[src/rtl/series_ctrl_pkg.sv]
// -----------------------------------------------------------------------------
// series_ctrl_pkg
// Shared definitions for the series-evaluation accelerator control slice:
//   - 3-bit FSM state encoding (legacy-compatible localparam constants)
//   - width helpers for the multiplier select (SW) and term index (TW)
//   - end-to-end latency helper: start edge to DONE cycle
// -----------------------------------------------------------------------------
package series_ctrl_pkg;

   typedef logic [2:0] state_t;

   localparam state_t ST_IDLE = 3'd0;
   localparam state_t ST_LOAD = 3'd1;
   localparam state_t ST_INIT = 3'd2;
   localparam state_t ST_MULT = 3'd3;
   localparam state_t ST_ADD  = 3'd4;
   localparam state_t ST_DONE = 3'd5;

   // Width of a counter holding 0..n-1, never narrower than one bit.
   function automatic int clog2_min1(input int n);
      return (n <= 2) ? 1 : $clog2(n);
   endfunction

   function automatic int sw_width(input int mult_steps);
      return clog2_min1(mult_steps);
   endfunction

   function automatic int tw_width(input int terms);
      return clog2_min1(terms);
   endfunction

   // Cycles from the edge that samples start to the DONE cycle.
   function automatic int lat_cycles(input int terms, input int mult_steps);
      return 3 + terms * (mult_steps + 1);
   endfunction

endpackage

[src/rtl/ctrl_cnt.sv]
// -----------------------------------------------------------------------------
// ctrl_cnt
// Generic up-counter: synchronous clear, count enable, wrap to 0 after MAX.
// Ports:
//   clk      in   clock
//   rst      in   asynchronous active-high reset (count -> 0)
//   i_clr    in   synchronous clear, dominates i_en
//   i_en     in   advance the count
//   o_cnt    out  current count [W-1:0]
//   o_tc     out  terminal flag, high while o_cnt == MAX
// -----------------------------------------------------------------------------
module ctrl_cnt #(
   parameter int MAX = 1,
   parameter int W   = 1
) (
   input  logic         clk,
   input  logic         rst,
   input  logic         i_clr,
   input  logic         i_en,
   output logic [W-1:0] o_cnt,
   output logic         o_tc
);

   localparam logic [W-1:0] MAX_V = W'(MAX);

   logic [W-1:0] r_cnt;

   // NOTE: sequential state uses non-blocking assignments so every register
   // samples pre-edge values regardless of block ordering.
   always_ff @(posedge clk or posedge rst) begin
      if (rst)
         r_cnt <= '0;
      else if (i_clr)
         r_cnt <= '0;
      else if (i_en)
         r_cnt <= (r_cnt == MAX_V) ? '0 : r_cnt + W'(1);
   end

   assign o_cnt = r_cnt;
   assign o_tc  = (r_cnt == MAX_V);

endmodule

[src/rtl/series_accel_ctrl.sv]
// -----------------------------------------------------------------------------
// series_accel_ctrl
// Moore control FSM for the iterative series-evaluation datapath. Sequences
// LOAD -> INIT -> (MULT x MULT_STEPS -> ADD) x TERMS -> DONE and drives the
// datapath strobes, multiplier operand select and coefficient ROM address.
// Optional feature macro: SERIES_CTRL_ABORT_EN adds i_abort / o_aborted.
// Parameters: TERMS (>=1), MULT_STEPS (>=1).
// Ports:
//   clk, rst                  clock, asynchronous active-high reset
//   i_start                   run request, sampled only in IDLE
//   i_abort                   cancel request (SERIES_CTRL_ABORT_EN only)
//   o_aborted                 one-cycle pulse after an abort (ditto)
//   o_ready / o_busy          IDLE / any other state
//   o_done                    one-cycle pulse in DONE
//   o_clr_x, o_clr_t          clear x and t (IDLE)
//   o_ld_x                    load x (LOAD)
//   o_init_t, o_init_r        preset t and r (INIT)
//   o_ld_t                    load product into t (MULT)
//   o_ld_r                    accumulate into r (ADD)
//   o_sel [SW-1:0]            multiplier operand select (step in MULT)
//   o_term_idx [TW-1:0]       coefficient ROM address (current term)
// -----------------------------------------------------------------------------
module series_accel_ctrl
   import series_ctrl_pkg::*;
#(
   parameter  int TERMS      = 8,
   parameter  int MULT_STEPS = 2,
   localparam int SW         = sw_width(MULT_STEPS),
   localparam int TW         = tw_width(TERMS)
) (
   input  logic          clk,
   input  logic          rst,
   input  logic          i_start,
`ifdef SERIES_CTRL_ABORT_EN
   input  logic          i_abort,
   output logic          o_aborted,
`endif
   output logic          o_ready,
   output logic          o_busy,
   output logic          o_done,
   output logic          o_clr_x,
   output logic          o_clr_t,
   output logic          o_ld_x,
   output logic          o_init_t,
   output logic          o_init_r,
   output logic          o_ld_t,
   output logic          o_ld_r,
   output logic [SW-1:0] o_sel,
   output logic [TW-1:0] o_term_idx
);

   state_t          r_state;
   state_t          w_next;
   logic   [SW-1:0] w_step;
   logic   [TW-1:0] w_term;
   logic            w_step_tc;
   logic            w_term_tc;
   logic            w_abort;
   logic            w_cnt_clr;

`ifdef SERIES_CTRL_ABORT_EN
   logic r_aborted;

   // Abort only cancels a run in progress; DONE always completes.
   assign w_abort = i_abort && (r_state == ST_LOAD || r_state == ST_INIT ||
                                r_state == ST_MULT || r_state == ST_ADD);

   always_ff @(posedge clk or posedge rst) begin
      if (rst) r_aborted <= 1'b0;
      else     r_aborted <= w_abort;
   end

   assign o_aborted = r_aborted;
`else
   assign w_abort = 1'b0;
`endif

   // NOTE: every combinational output gets a default before the case so no
   // path leaves a signal unassigned and no latch is inferred.
   always_comb begin
      w_next = ST_IDLE;
      case (r_state)
         ST_LOAD: w_next = ST_INIT;
         ST_INIT: w_next = ST_MULT;
         ST_MULT: w_next = w_step_tc ? ST_ADD : ST_MULT;
         ST_ADD:  w_next = w_term_tc ? ST_DONE : ST_MULT;
         ST_DONE: w_next = ST_IDLE;
         // IDLE and any out-of-range encoding behave as IDLE.
         default: w_next = i_start ? ST_LOAD : ST_IDLE;
      endcase
      if (w_abort) w_next = ST_IDLE;
   end

   always_ff @(posedge clk or posedge rst) begin
      if (rst) r_state <= ST_IDLE;
      else     r_state <= w_next;
   end

   // Clearing on entry to IDLE keeps both counters at 0 for the whole IDLE
   // stay, while DONE still presents the last term index.
   assign w_cnt_clr = (w_next == ST_IDLE);

   ctrl_cnt #(.MAX(MULT_STEPS - 1), .W(SW)) u_step_cnt (
      .clk   (clk),
      .rst   (rst),
      .i_clr (w_cnt_clr),
      .i_en  (r_state == ST_MULT),
      .o_cnt (w_step),
      .o_tc  (w_step_tc)
   );

   // The term counter stops at TERMS-1 instead of wrapping; DONE follows.
   ctrl_cnt #(.MAX(TERMS - 1), .W(TW)) u_term_cnt (
      .clk   (clk),
      .rst   (rst),
      .i_clr (w_cnt_clr),
      .i_en  ((r_state == ST_ADD) && !w_term_tc),
      .o_cnt (w_term),
      .o_tc  (w_term_tc)
   );

   always_comb begin
      o_ready  = 1'b0;
      o_done   = 1'b0;
      o_clr_x  = 1'b0;
      o_clr_t  = 1'b0;
      o_ld_x   = 1'b0;
      o_init_t = 1'b0;
      o_init_r = 1'b0;
      o_ld_t   = 1'b0;
      o_ld_r   = 1'b0;
      o_sel    = '0;
      case (r_state)
         ST_LOAD: o_ld_x = 1'b1;
         ST_INIT: begin
            o_init_t = 1'b1;
            o_init_r = 1'b1;
         end
         ST_MULT: begin
            o_ld_t = 1'b1;
            o_sel  = w_step;
         end
         ST_ADD:  o_ld_r = 1'b1;
         ST_DONE: o_done = 1'b1;
         default: begin
            o_ready = 1'b1;
            o_clr_x = 1'b1;
            o_clr_t = 1'b1;
         end
      endcase
   end

   assign o_busy     = !o_ready;
   assign o_term_idx = w_term;

endmodule

[config.mk]
export PLATFORM = ihp-sg13g2
export DESIGN_NAME = series_accel_ctrl
export DESIGN_NICKNAME = d
export VERILOG_FILES = /design/src/rtl/series_ctrl_pkg.sv /design/src/rtl/ctrl_cnt.sv /design/src/rtl/series_accel_ctrl.sv
export SDC_FILE = /design/constraint.sdc
export NUM_CORES = 1
export LEC_CHECK = 0
export BUFFER_PORTS_ARGS = -buffer_cell sg13g2_buf_2
export CORE_AREA = 20 20 83 86
export CTS_BUF_LIST = sg13g2_buf_8
export DETAILED_ROUTE_END_ITERATION = 10
export DIE_AREA = 0 0 103 106
export PLACE_DENSITY_LB_ADDON = 0.1
export SKIP_LAST_GASP = 1
export SLEW_MARGIN = 20
export SYNTH_ARGS = -nofsm -noshare
export SYNTH_HDL_FRONTEND = slang
export SYNTH_HIERARCHICAL = 1
export SYNTH_SLANG_ARGS = --single-unit
[constraint.sdc]
create_clock -name clk -period 1.35 [get_ports clk]
set_input_delay 0.2025 -clock clk [delete_from_list [all_inputs] [get_ports clk]]
set_output_delay 0.2025 -clock clk [all_outputs]
set_load 0.02 [all_outputs]
[ihp-sg13g2_excerpts/config.mk]
# Some lines of ihp-sg13g2/config.mk
# The design's config.mk overrides what is set with ?=.
export DONT_USE_CELLS += \
sg13g2_lgcp_1 \
sg13g2_sighold \
sg13g2_slgcp_1 \
sg13g2_dfrbp_2
export CORE_MARGIN ?= 17.5
export PLACE_DENSITY ?= 0.65
export MIN_ROUTING_LAYER    ?= Metal2
export MAX_ROUTING_LAYER    ?= Metal5
[ihp-sg13g2_excerpts/tech.lef]
# Some lines of ihp-sg13g2/lef/sg13g2_tech.lef
LAYER Metal1
  TYPE ROUTING ;
  DIRECTION HORIZONTAL ;
  PITCH 0.42 ;
  WIDTH 0.16 ;
END Metal1
LAYER Metal2
  TYPE ROUTING ;
  DIRECTION VERTICAL ;
  PITCH 0.48 ;
  WIDTH 0.20 ;
END Metal2
LAYER Metal3
  TYPE ROUTING ;
  DIRECTION HORIZONTAL ;
  PITCH 0.42 ;
  WIDTH 0.20 ;
END Metal3
LAYER Metal4
  TYPE ROUTING ;
  DIRECTION VERTICAL ;
  PITCH 0.48 ;
  WIDTH 0.20 ;
END Metal4
LAYER Metal5
  TYPE ROUTING ;
  DIRECTION HORIZONTAL ;
  PITCH 0.42 ;
  WIDTH 0.20 ;
END Metal5
# Some lines of ihp-sg13g2/lef/sg13g2_stdcell.lef
SITE CoreSite
  CLASS CORE ;
  SIZE 0.48 BY 3.78 ;
END CoreSite
[ihp-sg13g2_excerpts/setRC.tcl]
# Some lines of ihp-sg13g2/setRC.tcl
# kohm/um and pF/um, for estimates until the routed wires are extracted.
set_layer_rc -layer Metal2 -resistance 2.53519E-03 -capacitance 1.69121E-04
set_layer_rc -layer Metal3 -resistance 1.54329E-03 -capacitance 1.82832E-04
set_layer_rc -layer Metal4 -resistance 6.31424E-04 -capacitance 1.66454E-04
set_layer_rc -layer Metal5 -resistance 6.84051E-04 -capacitance 8.57431E-05
set_wire_rc -signal -resistance 2.07259E-03 -capacitance 1.73072E-04
set_wire_rc -clock -resistance 2.48603E-03 -capacitance 1.44812E-04
[ihp-sg13g2_excerpts/cells.lib]
/* Parts of the Liberty data used for synthesis and timing (excerpt, values as in the source). It
   holds, for a selection of cell families, the type with the most total area after synthesis. It
   also covers part of the worst setup path after layout. Delay tables are given for some arcs of
   that path, cut to the rows and columns near its slews and loads. The other tables are samples,
   cut to their first index points. Everything else is left out. */
/* ihp-sg13g2/lib/sg13g2_stdcell_typ_1p20V_25C.lib */
library (sg13g2_stdcell_typ_1p20V_25C) {
  delay_model : table_lookup;
  capacitive_load_unit (1,pf);
  leakage_power_unit : "1pW";
  time_unit : "1ns";
  voltage_unit : "1V";
  nom_temperature : 25;
  nom_voltage : 1.2;
  operating_conditions (sg13g2_stdcell_typ_1p20V_25C) {
    process : 1;
    temperature : 25;
    voltage : 1.2;
  }
  power_lut_template (POWER_7x7ds1) {
    variable_1 : input_transition_time;
    variable_2 : total_output_net_capacitance;
  }
  lu_table_template (TIMING_DELAY_7x7ds1) {
    variable_1 : input_net_transition;
    variable_2 : total_output_net_capacitance;
  }
  power_lut_template (passive_POWER_7x1ds1) {
    variable_1 : input_transition_time;
  }
  cell (sg13g2_and2_1) {
    area : 9.072;
    pin (X) {
      direction : "output";
      function : "(A*B)";
      timing () {
        related_pin : "B";
        timing_sense : positive_unate;
        timing_type : combinational;
        cell_rise (TIMING_DELAY_7x7ds1) {
          index_1 ("0.0186, 0.0966");
          index_2 ("0.001, 0.0234");
          values ( \
            "0.0708644, 0.139707", \
            "0.101782, 0.171414" \
          );
        }
      }
    }
    pin (A) {
      direction : "input";
      capacitance : 0.00254256;
    }
    pin (B) {
      direction : "input";
      capacitance : 0.00253612;
    }
  }
  cell (sg13g2_buf_1) {
    area : 7.2576;
    cell_leakage_power : 110.317;
    pin (X) {
      direction : "output";
      function : "A";
    }
    pin (A) {
      direction : "input";
      capacitance : 0.00226339;
    }
  }
  cell (sg13g2_buf_2) {
    area : 9.072;
    pin (X) {
      direction : "output";
      function : "A";
      timing () {
        related_pin : "A";
        timing_sense : positive_unate;
        timing_type : combinational;
        cell_rise (TIMING_DELAY_7x7ds1) {
          index_1 ("0.0186, 0.0966");
          index_2 ("0.001, 0.0468, 0.078");
          values ( \
            "0.0560683, 0.126202, 0.169967", \
            "0.0935084, 0.164723, 0.20844" \
          );
        }
      }
    }
    pin (A) {
      direction : "input";
      capacitance : 0.00261926;
    }
  }
  cell (sg13g2_dfrbpq_1) {
    area : 48.9888;
    cell_leakage_power : 510.516;
    pin (Q) {
      direction : "output";
      function : "IQ";
      timing () {
        related_pin : "CLK";
        timing_sense : non_unate;
        timing_type : rising_edge;
        cell_rise (TIMING_DELAY_7x7ds1) {
          index_1 ("0.0186, 0.0966");
          index_2 ("0.0234, 0.039");
          values ( \
            "0.221556, 0.264872", \
            "0.259702, 0.303134" \
          );
        }
      }
    }
    pin (CLK) {
      direction : "input";
      capacitance : 0.00276968;
      internal_power () {
        rise_power (passive_POWER_7x1ds1) {
          index_1 ("0.0186, 0.0966, 0.174");
          values ( \
            "0.0110468, 0.0106605, 0.0106869" \
          );
        }
      }
    }
    pin (D) {
      direction : "input";
      capacitance : 0.00141962;
    }
    pin (RESET_B) {
      direction : "input";
      capacitance : 0.00508666;
    }
    ff (IQ,IQN) {
      clear : "RESET_B'";
      clocked_on : "CLK";
      next_state : "D";
    }
  }
  cell (sg13g2_inv_1) {
    area : 5.4432;
    cell_leakage_power : 63.0032;
    pin (Y) {
      direction : "output";
      function : "!(A)";
    }
    pin (A) {
      direction : "input";
      capacitance : 0.00286745;
    }
  }
  cell (sg13g2_nand2b_1) {
    area : 9.072;
    pin (Y) {
      direction : "output";
      function : "!(!A_N*B)";
      timing () {
        related_pin : "B";
        timing_sense : negative_unate;
        timing_type : combinational;
        cell_fall (TIMING_DELAY_7x7ds1) {
          index_1 ("0.0966, 0.174");
          index_2 ("0.001, 0.0234, 0.039");
          values ( \
            "0.0611691, 0.167966, 0.232847", \
            "0.0754259, 0.198831, 0.266945" \
          );
        }
      }
    }
    pin (A_N) {
      direction : "input";
      capacitance : 0.00224218;
    }
    pin (B) {
      direction : "input";
      capacitance : 0.00302537;
    }
  }
  cell (sg13g2_nor2_1) {
    area : 7.2576;
    cell_leakage_power : 82.9235;
    pin (Y) {
      direction : "output";
      function : "!(A+B)";
      internal_power () {
        related_pin : "B";
        rise_power (POWER_7x7ds1) {
          index_1 ("0.0186, 0.0966, 0.174");
          index_2 ("0.001, 0.0234");
          values ( \
            "0.00214703, 0.00254861", \
            "0.00206685, 0.00230515", \
            "0.00221496, 0.00228389" \
          );
        }
      }
    }
    pin (A) {
      direction : "input";
      capacitance : 0.00304068;
    }
    pin (B) {
      direction : "input";
      capacitance : 0.00291906;
    }
  }
  cell (sg13g2_nor2_2) {
    area : 10.8864;
    pin (Y) {
      direction : "output";
      function : "!(A+B)";
      timing () {
        related_pin : "B";
        timing_sense : negative_unate;
        timing_type : combinational;
        cell_rise (TIMING_DELAY_7x7ds1) {
          index_1 ("0.0966, 0.174");
          index_2 ("0.001, 0.0234, 0.039");
          values ( \
            "0.0515849, 0.133242, 0.179925", \
            "0.062146, 0.161613, 0.212425" \
          );
        }
      }
    }
    pin (A) {
      direction : "input";
      capacitance : 0.00580332;
    }
    pin (B) {
      direction : "input";
      capacitance : 0.00560432;
    }
  }
  cell (sg13g2_xnor2_1) {
    area : 14.5152;
    cell_leakage_power : 194.767;
    pin (Y) {
      direction : "output";
      function : "!(A^B)";
    }
    pin (A) {
      direction : "input";
      capacitance : 0.00562179;
    }
    pin (B) {
      direction : "input";
      capacitance : 0.00508831;
    }
  }
}
## After elaboration in Yosys (flattened, before gate mapping)

Index checks and enable logic that the tools add are counted.

- Add/sub/neg operators: 2
- Equal/unequal tests: 6
- Mux-type cells: 17
- Reduce and logical (&&, ||, !) cells: 6

Operator list:

| operator | count |
|---|---|
| 2-to-1 mux 3 bit | 5 |
| case mux 3 bit (5 select lines) | 1 |
| 2-to-1 mux 1 bit | 11 |
| equality test 3 bit, second input constant | 3 |
| equality test 3 x 2 -> 1 bit, second input constant | 2 |
| OR reduction 5 bit | 1 |
| nonzero test 2 bit | 2 |
| adder 3 x 1 -> 3 bit, second input constant | 1 |
| equality test 3 x 1 -> 1 bit, second input constant | 1 |
| logical NOT 3 bit | 1 |
| adder 1 bit, second input constant | 1 |
| logical AND 1 bit | 1 |
| logical NOT 1 bit | 1 |

- Bits in registers: 7
- Input bits: 3
- Output and inout bits: 14

## Longest topological paths before layout

- Depth in word-level cells: 5
- Depth in mapped cells: 5
- Depth with buffers taken out: 5

## Hierarchy

Netlist, hierarchy kept.

By module, submodules not included:

| module | instances | cells an instance | area each (µm²) | seq. area each (µm²) |
|---|---|---|---|---|
| series_accel_ctrl | 1 | 36 | 446.3 | 147.0 |
| ctrl_cnt (u_term_cnt) | 1 | 13 | 246.8 | 147.0 |
| ctrl_cnt (u_step_cnt) | 1 | 5 | 83.5 | 49.0 |

## Worst setup path before layout

No wires, ideal clock.

- Kind: reg2out
- Start point: register r_state[2]
- End point: output o_clr_x
- Data arrival time: 0.808 ns
- Required time: 1.148 ns
- Slack: 0.340 ns
- Stages on the path, launching flop included: 5
- Cells stage by stage: dfrbpq_1 -> nor3_1 -> a21oi_1 -> inv_1 -> buf_1

- Cells in the longest elaborated chain, start to end: 3

Ends and longest elaborated chain:

| what | RTL line | text |
|---|---|---|
| start: declaration | series_accel_ctrl.sv:52 | `state_t r_state;` |
| start signal: assignment | series_accel_ctrl.sv:96 | `else r_state <= w_next;` |
| equality test 3 bit, or another cell as far along | -- |  |
| OR reduction 5 bit (no line) (*) | -- |  |
| net o_busy | series_accel_ctrl.sv:39 | `output logic o_busy,` |
| 2-to-1 mux 1 bit (*) | series_accel_ctrl.sv:133 | `case (r_state)` |
| end: declaration | series_accel_ctrl.sv:41 | `output logic o_clr_x,` |

Mark *: on every way through the listed nets, which the timed path passes. The rest lies on a longest branch.

## Final worst setup path

- Start point: register r_state[1]
- End point: output o_sel

- Cells in the longest elaborated chain, start to end: 2

Ends and longest elaborated chain:

| what | RTL line | text |
|---|---|---|
| equality test 3 x 2 -> 1 bit | series_accel_ctrl.sv:133 |  |
| 2-to-1 mux 1 bit | series_accel_ctrl.sv:133 |  |
| end: declaration | series_accel_ctrl.sv:48 | `output logic [SW-1:0] o_sel,` |

No other way between the ends.

## The excerpt's cells in the synthesized netlist

Instances and area:

| library cell | count | area of all instances (µm²) |
|---|---|---|
| dfrbpq_1 | 7 | 342.9 |
| nor2_1 | 8 | 58.1 |
| inv_1 | 6 | 32.7 |
| buf_1 | 4 | 29.0 |
| xnor2_1 | 2 | 29.0 |
| nor2_2 | 2 | 21.8 |
| and2_1 | 1 | 9.1 |
| nand2b_1 | 1 | 9.1 |
| types not in the excerpt (14) | 23 | 244.9 |
| total | 54 | 776.6 |

## Slew, load and delay along the final worst setup path

With extracted wires. A load is pins plus wire; the timer also models wire resistance, so a delay can differ from the table's value at that load.

- Kind: reg2out
- Launch clock arrival: 0.1227 ns

Arc by arc:

| library cell | pins | edge in and out | wire delay to the input (ns) | slew at the input (ns) | load capacitance (pF) | arc delay (ns) | output arrival (ns) |
|---|---|---|---|---|---|---|---|
| dfrbpq_1 | CLK -> Q | rise -> rise | 0.0000 | 0.0242 | 0.0333 | 0.2517 | 0.3743 |
| nand2b_1 | B -> Y | rise -> fall | 0.0004 | 0.1406 | 0.0170 | 0.1523 | 0.5270 |
| nor2_2 | B -> Y | fall -> rise | 0.0001 | 0.1209 | 0.0135 | 0.1036 | 0.6307 |
| and2_1 | B -> X | rise -> rise | 0.0002 | 0.0862 | 0.0043 | 0.1079 | 0.7387 |
| buf_2 | A -> X | rise -> rise | 0.0000 | 0.0321 | 0.0232 | 0.0964 | 0.8351 |

- Data arrival time: 0.8354 ns
- Required time: 1.1475 ns
- Slack: 0.3120 ns

==> results.md <==
- Synth cell types: 22
- Setup CP Type: flop to output pin
- Pwr dens: roughly 1200 nW/um^2
- Worst Hold Class: primary input to async pin
- Max rail drop VDD: between 0.005 and 0.006 V
- Number of I/O port buffers: 16
- Starting Density: 0.2058
- Initial antenna violation count: 0
- DP Wirelength: 1344 um
- Yosys top cell area share: 0.4416
- Crit path DAT: 840 ps
- Synthesized area: just under 800 um^2
- Area delta synth->final: 25.70%
- Routed via count: 367
- # setup viols final: 0
- Max-slew violations: 0
- Drt total wl: 1628 um
- Die height: approximately 110 um
- 1st-pass router iterations: 4
- Grt total ovfl: 0
- Synthesized flop and latch total: 7
- Core ar.: 3774 um^2
- # Max-Cap Violations: 0
- DRC Markers: 0
- DIE AREA: 10920 um^2
- Post-Place Setup Slack: between 300 and 400 ps
- Nets: 75
- # clock sinks: 7
- Period minus WS final: 1038 ps
- Gpl congestion: 0.4947
- Skew-Pair Late Insertion Delay: 120 ps
- Vias in the first global route: ~370
- Clk slew on worst S/H paths: about 20 ps
- Syn avg cell area: 14.38 um^2
- DR vias/cell: roughly 5.2
- Most frequent cells in the layout: buf_2, nor2_1, inv_1, dfrbpq_1
- Total GRT Usage: 0.02216
- CTS tree: done
- WP buf/inv: 1
- Fin Hold WS: 284.8 ps
- Final hold viol count: 0
- N_diodes: 0
- Largest net degree at the start of global routing: 9
- Post-Place Cells: 67
- Most used DFF post-synth: dfrbpq_1
- Commonest non-fill, non-tap cell in the layout: buf_2
- Warning count from the yosys run: 5
- Drt wl/cell: 22.93 um
- Root Driver: buf_8
- Tapcell Cnt: 0
- Seq/Total Area, Yosys: 0.4416
- Dominant cells by area after synthesis: dfrbpq_1, nor2_1, inv_1, buf_1, xnor2_1
- Cell row count: 16
- Critical Path RT: 1150 ps
- Post-Route Skew: 2.256 ps
- Total power: 1.180 mW
- Top cell type by total area after synthesis: dfrbpq_1
- Final worst-path setup slack: between 300 and 400 ps
- Syn_nets: 57
- H-tree depth: 1
- Max_slew headroom: 0.9350
- Crit path largest cell delay: 250 ps
- Max-fanout violation count: 0
- Critical Path, Cell by Cell: nand2b_1, nor2_2, and2_1, buf_2
- Die width: 103 um
- Cts bufs inserted: 3
- Maximum clock frequency: 963.4 MHz
- Synth Instances: 54
- Number of primary I/O pins: 17
- Leak: 176.5 nW
- Crit path max fanout: 8
- CP max stage cell: dfrbpq_1
- Worst setup EP type: output pin
- Top delay family on crit path: simple AND/OR/NAND/NOR gates
- Iter 0 DRT Violations: 30
- Setup crit start kind: flop
- Unrepaired setup endpoints after global routing: false
- Global-route wire length before repair: 2433 um
- Total Neg Setup Slack: 0 ps
- Share of cells above drive strength 1: 0.3521
- Antenna Nets Post-Route: 0
- Status: finished clean
- Period utilisation layout: 0.7688
- Clock buffer depth: 2
- Hold buffers post-CTS: 0
- Post_cts resized: 0
- Non-filler instance count after layout: slightly above 70
- Worst-Margin Slew: 163.0 ps
- Postcts setup bufs: 0
==> metal layers <==
layer / wire, um / track usage / vias to the layer above
Metal1: - / - / 206
Metal3: 827 / 0.04213 / 0
Metal2: 800 / 0.04690 / 161
Metal4: 0 / 0 / 0
Metal5: 0 / 0 / -
==> worst register-to-register path: cells and delay by family (launching register included) <==
family	cells	stage delay, ps
xor gates and xnor gates	1	110
DFF	1	230
and+or+nand+nor	4	490
==> cells in the mapped netlist, types with 2 or more instances <==
master	instances
a21oi_1	3
buf_1	4
dfrbpq_1	7
inv_1	6
nand2_1	3
nand3_1	2
nor2_1	8
nor2_2	2
nor2b_1	3
nor2b_2	2
xnor2_1	2
xor2_1	2
==> worst paths after layout <==
path                                  from             endpoint  slack (ps)  cells after the start
worst max-delay path            r_state[1]                o_sel         310                      4
worst min register to register  r_state[2]           r_state[0]         330                      2
min in group clk                r_state[2]           r_state[0]         330                      2
max in group asynchronous              rst  u_term_cnt/o_cnt[2]         980                      2
worst min-delay path                   rst     u_step_cnt/o_cnt         280                      2
worst max register to register  r_state[1]  u_term_cnt/o_cnt[2]         390                      5
==> where the power goes <==
part	total, mW	internal, mW	switching (mW)
Clock	0.231	0.165	0.0660
Sequential	0.453	0.389	0.0639
Combinational	0.496	0.215	0.280
Total	1.18	0.770	0.410
==> flip-flops by register name, summed over array words and instances (netlist names) <==
name	flops
r_state	3
u_term_cnt/o_cnt	3
u_step_cnt/o_cnt	1
==> through the flow <==
| stage | area [um^2] | utilization |
|---|---|---|
| after detailed placement | 899.9 | 0.2385 |
| after global routing | 976.1 | 0.2587 |
| after floorplan | 776.6 | - |
| final | 976.1 | 0.2587 |
| after CTS | 976.1 | 0.2587 |
| after global placement | 899.9 | 0.2385 |
==> cell families after synthesis <==
| family | share of synthesized area |
|---|---|
| DFF | 0.4416 |
| AOI/OAI and AO/OA | 0.06308 |
| buffers and inverters | 0.07944 |
| xor gates and xnor gates | 0.07477 |
| and+or+nand+nor | 0.3411 |
==> layout make-up <==
class | count | area (um^2)
fillers | 278 | 2798
clock inverters | 1 | 5.443
repair buffers | 17 | 152.4
multi-input cells | 37 | 372.0
clock buffers | 3 | 70.76
flip-flops and latches | 7 | 342.9
inverters | 6 | 32.66
Note: power is estimated with default switching activity, not from simulation.
